<file path="config.mk">
export PLATFORM = asap7
export DESIGN_NAME = mult_tree_pipe
export DESIGN_NICKNAME = d
export VERILOG_FILES = /design/src/rtl/mult_pkg.sv /design/src/rtl/prefix_adder_2w.sv /design/src/rtl/mult_tree_pipe.sv
export SDC_FILE = /design/constraint.sdc
export NUM_CORES = 1
export LEC_CHECK = 0
export BUFFER_PORTS_ARGS = -buffer_cell BUFx2_ASAP7_75t_R
export CAP_MARGIN = 15
export CORE_MARGIN = 1.5
export CORE_UTILIZATION = 40
export CORNER = TC
export DETAILED_ROUTE_END_ITERATION = 12
export HOLD_SLACK_MARGIN = 12.0
export PLACE_DENSITY = 0.63
export SETUP_SLACK_MARGIN = 30.0
export SLEW_MARGIN = 20
export SYNTH_ARGS = -nofsm -noshare
export SYNTH_HDL_FRONTEND = slang
export SYNTH_SLANG_ARGS = --single-unit
</file>
<file path="constraint.sdc">
# times in ps, capacitances in fF
create_clock -name clk -period 570 [get_ports clk]
set_clock_uncertainty 10 [all_clocks]
set_input_delay 114 -clock clk [delete_from_list [all_inputs] [get_ports clk]]
set_output_delay 114 -clock clk [all_outputs]
set_load 3 [all_outputs]
</file>
<file path="src/rtl/mult_pkg.sv">
// Package for mult_tree_pipe: prefix-cell helpers, Baugh-Wooley constant, stage-valid type.
// Signed support is selected by defining MULT_SIGNED_EN (see mult_tree_pipe.sv).
package mult_pkg;

  // One valid bit per pipeline stage: [0]=operand regs, [1]=CSA rows, [2]=product
  typedef logic [2:0] stage_vld_t;

  // Grey cell: group generate only (span already reaches bit 0)
  function automatic logic pfx_g(input logic gik, input logic pik, input logic gkj);
    return gik | (pik & gkj);
  endfunction

  // Black cell: combined {generate, propagate} of two adjacent spans
  function automatic logic [1:0] pfx_gp(input logic gik, input logic pik,
                                        input logic gkj, input logic pkj);
    return {gik | (pik & gkj), pik & pkj};
  endfunction

  // Baugh-Wooley correction: a 1 in columns w and 2w-1 (w up to 32)
  function automatic logic [63:0] bw_const(input int w);
    logic [63:0] c;
    c = '0;
    c[w] = 1'b1;
    c[2*w-1] = 1'b1;
    return c;
  endfunction

endpackage

</file>
<file path="src/rtl/prefix_adder_2w.sv">
// Combinational Kogge-Stone adder, s = a + b mod 2^N. The carry-out is never
// formed: the tree only spans bits 0..N-2, which is all the sum bits need.
module prefix_adder_2w
  import mult_pkg::*;
#(
  parameter int N = 16
) (
  input  logic [N-1:0] a,
  input  logic [N-1:0] b,
  output logic [N-1:0] s
);

  localparam int LVLS = $clog2(N);

  logic [N-1:0]            p0;
  logic [LVLS:0][N-2:0]    g;
  logic [LVLS:0][N-2:0]    p;

  assign p0   = a ^ b;
  assign g[0] = a[N-2:0] & b[N-2:0];
  assign p[0] = p0[N-2:0];

  // Level l combines spans at distance 2^l; spans already anchored at bit 0 use grey cells
  for (genvar l = 0; l < LVLS; l++) begin : g_lvl
    localparam int D = 1 << l;
    for (genvar i = 0; i < N-1; i++) begin : g_bit
      if (i < D) begin : g_pass
        assign g[l+1][i] = g[l][i];
        assign p[l+1][i] = p[l][i];
      end else if (i < 2*D) begin : g_grey
        assign g[l+1][i] = pfx_g(g[l][i], p[l][i], g[l][i-D]);
        assign p[l+1][i] = p[l][i];
      end else begin : g_black
        assign {g[l+1][i], p[l+1][i]} = pfx_gp(g[l][i], p[l][i], g[l][i-D], p[l][i-D]);
      end
    end
  end

  // Carry into bit i is the group generate of bits i-1..0
  assign s = p0 ^ {g[LVLS], 1'b0};

endmodule

</file>
<file path="src/rtl/mult_tree_pipe.sv">
// Pipelined W x W -> 2W multiplier: AND-array partial products, full-adder
// carry-save reduction to two rows, Kogge-Stone final add. Three register
// stages with valid/ready and full backpressure.
// Define MULT_SIGNED_EN for two's-complement operands (Baugh-Wooley);
// the default build is unsigned. Ports are identical in both builds.
module mult_tree_pipe
  import mult_pkg::*;
#(
  parameter int W = 8
) (
  input  logic           clk,
  input  logic           rst_n,
  input  logic           in_valid,
  output logic           in_ready,
  input  logic [W-1:0]   x,
  input  logic [W-1:0]   y,
  output logic           out_valid,
  input  logic           out_ready,
  output logic [2*W-1:0] o
);

  localparam int N = 2*W;
`ifdef MULT_SIGNED_EN
  localparam logic [63:0]  BW_FULL  = bw_const(W);
  localparam logic [N-1:0] BW_CONST = BW_FULL[N-1:0];
  localparam int           NR       = W + 1;  // partial products + constant row
`else
  localparam int           NR       = W;
`endif

  stage_vld_t                vld;
  logic [2:0]                free;
  logic [W-1:0]              xr, yr;
  logic [N-1:0]              ra, rb, sum;
  logic [NR-1:0][N-1:0]      rows;
  logic [NR-2:0][N-1:0]      s_lvl, c_lvl;

  // A stage may load when it is empty or its content leaves this cycle
  assign free[2]   = !vld[2] | out_ready;
  assign free[1]   = !vld[1] | free[2];
  assign free[0]   = !vld[0] | free[1];
  assign in_ready  = free[0];
  assign out_valid = vld[2];

  // Partial products, each row pre-shifted to its column weight
  always_comb begin
    rows = '0;
    for (int i = 0; i < W; i++) begin
      for (int j = 0; j < W; j++) begin
`ifdef MULT_SIGNED_EN
        // Terms mixing exactly one sign bit carry negative weight: invert them
        rows[i][i+j] = (xr[j] & yr[i]) ^ ((i == W-1) != (j == W-1));
`else
        rows[i][i+j] = xr[j] & yr[i];
`endif
      end
    end
`ifdef MULT_SIGNED_EN
    rows[W] = BW_CONST;
`endif
  end

  // Carry-save reduction: each level folds one more row with a rank of full adders.
  // The carry leaving column N-1 is dropped; the result is taken mod 2^N anyway.
  assign s_lvl[0] = rows[0];
  assign c_lvl[0] = rows[1];
  for (genvar k = 1; k < NR-1; k++) begin : g_csa
    assign s_lvl[k] = s_lvl[k-1] ^ c_lvl[k-1] ^ rows[k+1];
    assign c_lvl[k] = {(s_lvl[k-1][N-2:0] & c_lvl[k-1][N-2:0]) |
                       (s_lvl[k-1][N-2:0] & rows[k+1][N-2:0])  |
                       (c_lvl[k-1][N-2:0] & rows[k+1][N-2:0]), 1'b0};
  end

  prefix_adder_2w #(.N(N)) u_add (
    .a (ra),
    .b (rb),
    .s (sum)
  );

  // Valid shift register; a stalled stage keeps its bit
  always_ff @(posedge clk or negedge rst_n) begin
    if (!rst_n) begin
      vld <= '0;
    end else begin
      if (free[0]) vld[0] <= in_valid;
      if (free[1]) vld[1] <= vld[0];
      if (free[2]) vld[2] <= vld[1];
    end
  end

  // Data registers load only with valid content, so idle X inputs never reach o
  always_ff @(posedge clk or negedge rst_n) begin
    if (!rst_n) begin
      xr <= '0;
      yr <= '0;
      ra <= '0;
      rb <= '0;
      o  <= '0;
    end else begin
      if (free[0] && in_valid) begin
        xr <= x;
        yr <= y;
      end
      if (free[1] && vld[0]) begin
        ra <= s_lvl[NR-2];
        rb <= c_lvl[NR-2];
      end
      if (free[2] && vld[1]) o <= sum;
    end
  end

endmodule

</file>
# After elaboration in Yosys (flattened, before gate mapping)
# Index checks and enable logic that the tools add are counted.
# Widths: inputs -> output; s select.
# totals
input_bits	20
register_bits	66
# classes
n_reduce_logical	6
bitwise	233
# ops
cell	n
$and 1x1->1	140
$or 1x1->1	48
$xor 16x16->16	2
$and 14x15->15	2
$and 15x15->15	2
$or 15x15->15	2
$and 13x14->14	2
$or 14x14->14	2
$and 12x13->13	2
$or 13x13->13	2
$and 11x12->12	2
$or 12x12->12	2
$and 10x11->11	2
$or 11x11->11	2
$xor 14x15->15	1
$xor 15x15->15	1
$and 14x14->14	1
$xor 13x14->14	1
$xor 14x14->14	1
$and 13x13->13	1
$xor 12x13->13	1
$xor 13x13->13	1
$and 12x12->12	1
$xor 11x12->12	1
other kinds (13)	17

# Logic depth before layout (Yosys ltp)
# depth
word_depth	19
ltp_mapped	16
mapped_depth_nobuf	16

# Hierarchy
# Synthesis repeated with hierarchy kept, for this count alone.
# hier_totals
cells_unflattened	509
hier_area_um2	67.549
# by_module_without_submodules
mod	cells_per_inst	seq_area_each_um2	area_each_um2	n_inst
mult_tree_pipe	416	21.987	55.841	1
prefix_adder_2w	93	0.000	11.708	1

# Worst setup path after synthesis
# No wires, ideal clock.
# synth_timing
path_type	register -> register
start	register yr[2]
end	register ra[8]
arrival_ps	534.7
setup_time_ps	18.8
path_slack_ps	6.5
path_stages_with_launch	14
path_cell_list	DFFASRHQNx1 -> BUFx2 -> NOR2x1 -> FAx1 -> INVx1 -> FAx1 -> FAx1 -> INVx1 -> FAx1 -> INVx1 -> FAx1 -> FAx1 -> NAND2x1 -> OA21x2
# synth_via
elab_chain_cells	18
elab_cells_between_ends	41
cone_classes	bitwise (41)
# synth_lines
item	line	source
from (decl)	mult_tree_pipe.sv:33	logic [W-1:0] xr, yr;
from (signal assigned)	mult_tree_pipe.sv:102	yr <= y;
$and 1x1->1	mult_tree_pipe.sv:54	rows[i][i+j] = xr[j] & yr[i];
$and 8x10->10	mult_tree_pipe.sv:70	(s_lvl[k-1][N-2:0] & rows[k+1][N-2:0]) |
$or 9x10->10	mult_tree_pipe.sv:69	assign c_lvl[k] = {(s_lvl[k-1][N-2:0] & c_lvl[k-1][N-2:0]) |
$or 10x10->10	mult_tree_pipe.sv:70	
$and 10x11->11	mult_tree_pipe.sv:69	
$or 11x11->11	mult_tree_pipe.sv:69	
$or 11x11->11	mult_tree_pipe.sv:70	
$and 11x12->12	mult_tree_pipe.sv:69	
[... 2 more ...]	n/a	
$and 12x13->13	mult_tree_pipe.sv:69	
$or 13x13->13	mult_tree_pipe.sv:69	
$or 13x13->13	mult_tree_pipe.sv:70	
$and 13x14->14	mult_tree_pipe.sv:69	
$or 14x14->14	mult_tree_pipe.sv:69	
$or 14x14->14	mult_tree_pipe.sv:70	
$xor 14x15->15 (*)	mult_tree_pipe.sv:68	assign s_lvl[k] = s_lvl[k-1] ^ c_lvl[k-1] ^ rows[k+1];
$xor 15x15->15 (*)	mult_tree_pipe.sv:68	
to (signal assigned)	mult_tree_pipe.sv:105	ra <= s_lvl[NR-2];
to (decl)	mult_tree_pipe.sv:34	logic [N-1:0] ra, rb, sum;
# Mark *: on every way between the ends. The rest lies on a longest branch, timed or not.
# A chain may end at the register's enable or synchronous reset.

# Worst setup path in the final report
# Same ends and word-level chain as after synthesis.

==> metrics.yaml <==
cts:
  ctsHtreeMaxLevel: 3
  clock-root-buffer: "BUFx4"
  insertion_delay_ps: 63
  cts.sinks: 58
  numCtsBuffers: 9
  cts.path.max_buffers: 2
  ctsHoldBuffers: 0
  cts_tree: "done"
  path_clk_slew_ps: 22
detailed_routing:
  vias: 3418
  routed_wl_um: 856
  viasPerCell: 5.469
  ant_nets: 0
  firstDrtPassIters: 3
  wl_per_cell_um: 1.370
  first_iter_violations: 55
  drc_errors: 0
sta:
  fin_crit_sh_pct: 94.70
  setup_viol: 0
  rsz0062_at_grt: "yes"
  whs_ps: 46.81
  setup_tns_ps: 0
  fmax_mhz: 1853
  tightest_slew_ps: 125.2
  fin_ws_ps: 30.24
  relSlewSlack_pct: 60.87
  drv_slew: 0
  hold_viol_final: 0
  fin_crit_ps: 539.8
floorplanning:
  coreArea_um2: 138.6
  row_count: 43
  ios: 38
  start_util_pct: 41.54
  die_w_um: 15.00
  die_area_um2: 224.9
  fp.dieH_um: 15.00
setup_path:
  reg2reg_slack_ps: 30
  cp-end-kind: "flop"
  slowest_stage: "DFFASRHQNx1"
  worst-endpoint-required_ps: 605
  worstSetupPathType: "reg2reg"
  slowest_delay_ps: 77
  crit_chain: "NOR2x1 -> FAx1 -> INVx1 -> FAx1 -> FAx1 -> INVx1 -> FAx1 -> FAx1 -> INVx1 -> FAx1 -> NAND2x1 -> OA21x2"
  r2r_cells: 12
  cp-start-kind: "flop"
  crit_buf_inv: 3
  cp.depth: 12
  crit_fanout: 4
  crit_family: "adder cells"
  arrival_ps: 575
  crit_top_cell: "FAx1"
layout:
  fin_cells: 625
  antennaDiodeCount: 0
  mostFrequentLayoutCells: "90 x INVx1, 58 x DFFASRHQNx1, 58 x TIEHIx1"
  mostFrequentLayoutCell: "INVx1"
  final_util_pct: 48.72
  nFillCells: 773
  fin_area_um2: 67.51
  layout.nets: 599
  drive_above_1_share_pct: 27.83
  area_growth_pct: 17.27
logic_synthesis:
  synth.top_cell.area_share_pct: 38.20
  syn_area_per_cell_um2: 0.1332
  ys_types: 27
  ys_seq_area_share_pct: 38.20
  synth_top_area_cell: "DFFASRHQNx1"
  yosys_warnings: 1
  syn_area_um2: 57.56
  synthCells: 432
  synth_area_leaders: "DFFASRHQNx1 38%, FAx1 16%, NOR2x1 7.6%, INVx1 6.8%, OA21x2 5.5%"
  ys_ff_latch: 58
global_route:
  grt_pass1_vias: 3349
  grtUsageTotal_pct: 5.117
  gr-total-overflow: 0
  grt_start_max_net_pins: 59
  grt_pass1_wl_mm: 1.525
power:
  p_total_mw: 0.6516
  power.density_nw_per_um2: 9652
  irDropWorstVdd_v: 0.002113
  power_leakage_nw: 42.22
hold_path:
  min_path_cells: 1
  hold_path_class: "reg2reg"
outcome:
  outcome: "completed"
place:
  dpl_cell_area_um2: 64.06
  place_ws_ps: 14.00
  port_buffers: 37
  dp.cells: 598
  routabilityCongestion: 0.5254
  place_hpwl_um: 678.5
run:
  maxCapViolCount: 0
-- cell families (layout without fill, tap and decap cells) --
kind of cell,count (synthesis),after routing,synth area share (%)
adders and majority gates,45,45,15.96
and+or+nand+nor,134,134,20.64
AOI/OAI and AO/OA,70,70,12.23
buffers and inverters,117,167,10.89
xor gates and xnor gates,7,7,2.001
DFF,58,58,38.20
other,1,58,0.07599
-- cell type report --
type / instances / area [um^2] / share of cell area, %
well taps: 86 / 2.508 / 3.715
repair buffers: 61 / 5.263 / 7.797
clock buffers: 14 / 1.779 / 2.635
multi-input cells: 256 / 29.32 / 43.43
clock inverters: 2 / 0.1750 / 0.2592
flip-flops and latches: 58 / 21.99 / 32.57
inverters: 90 / 3.937 / 5.832
tie cells: 58 / 2.537 / 3.758
-- report_power, final --
| part | internal (mW) | total [mW] | switching (mW) |
|---|---|---|---|
| Clock | 0.0593 | 0.106 | 0.0464 |
| Sequential | 0.163 | 0.186 | 0.0230 |
| Combinational | 0.168 | 0.360 | 0.192 |
| Total | 0.391 | 0.652 | 0.261 |
-- final timing paths --
kind	start	end
min in group asynchronous	rst_n	o[2]
max reg2reg	yr[2]	ra[8]
min	ra[14]	ra[14]
min reg2reg	ra[14]	ra[14]
max in group asynchronous	rst_n	ra[12]
max	yr[2]	ra[8]
-- worst register-to-register path, stage by stage, from the launching register on --
cell and delay (ps):
DFFASRHQNx1 77, NOR2x1 23, FAx1 46, INVx1 19, FAx1 60, FAx1 65, INVx1 20, FAx1 27
FAx1 60, INVx1 20, FAx1 53, NAND2x1 18, OA21x2 25
-- repair_timing --
| item | 4_1_cts | 5_1_grt |
|---|---|---|
| setup endpoints to repair | 3 | 7 |
| pin swaps | 7 | 14 |
| setup buffers | 5 | 2 |
| resized for setup | 0 | 2 |
-- registers in the layout, summed over array words and instances (netlist names) --
signal  flops
o          16
ra         15
rb          8
vld         3
xr          8
yr          8
-- cells in the mapped netlist (all sizes together) --
cell type,count
INV,90
DFFASRHQN,58
NOR2,50
FA,45
NAND2,33
OA21,31
OR2,29
AO21,27
BUF,27
OR3,7
OAI21,6
XNOR2,6
AND2,5
OR4,5
AND3,4
AOI21,3
OAI22,2
AND4,1
AO222,1
TIEHI,1
XOR2,1
-- per-layer routing --
layer	GRT usage [%]	vias up	wire [um]
M2	11.60	1930	360
M4	1.931	24	66
M7	0	-	0
M3	9.629	129	405
M1	-	1335	-
M5	2.001	0	24
M6	0	0	0
Note: power is estimated with default switching activity, not from simulation.
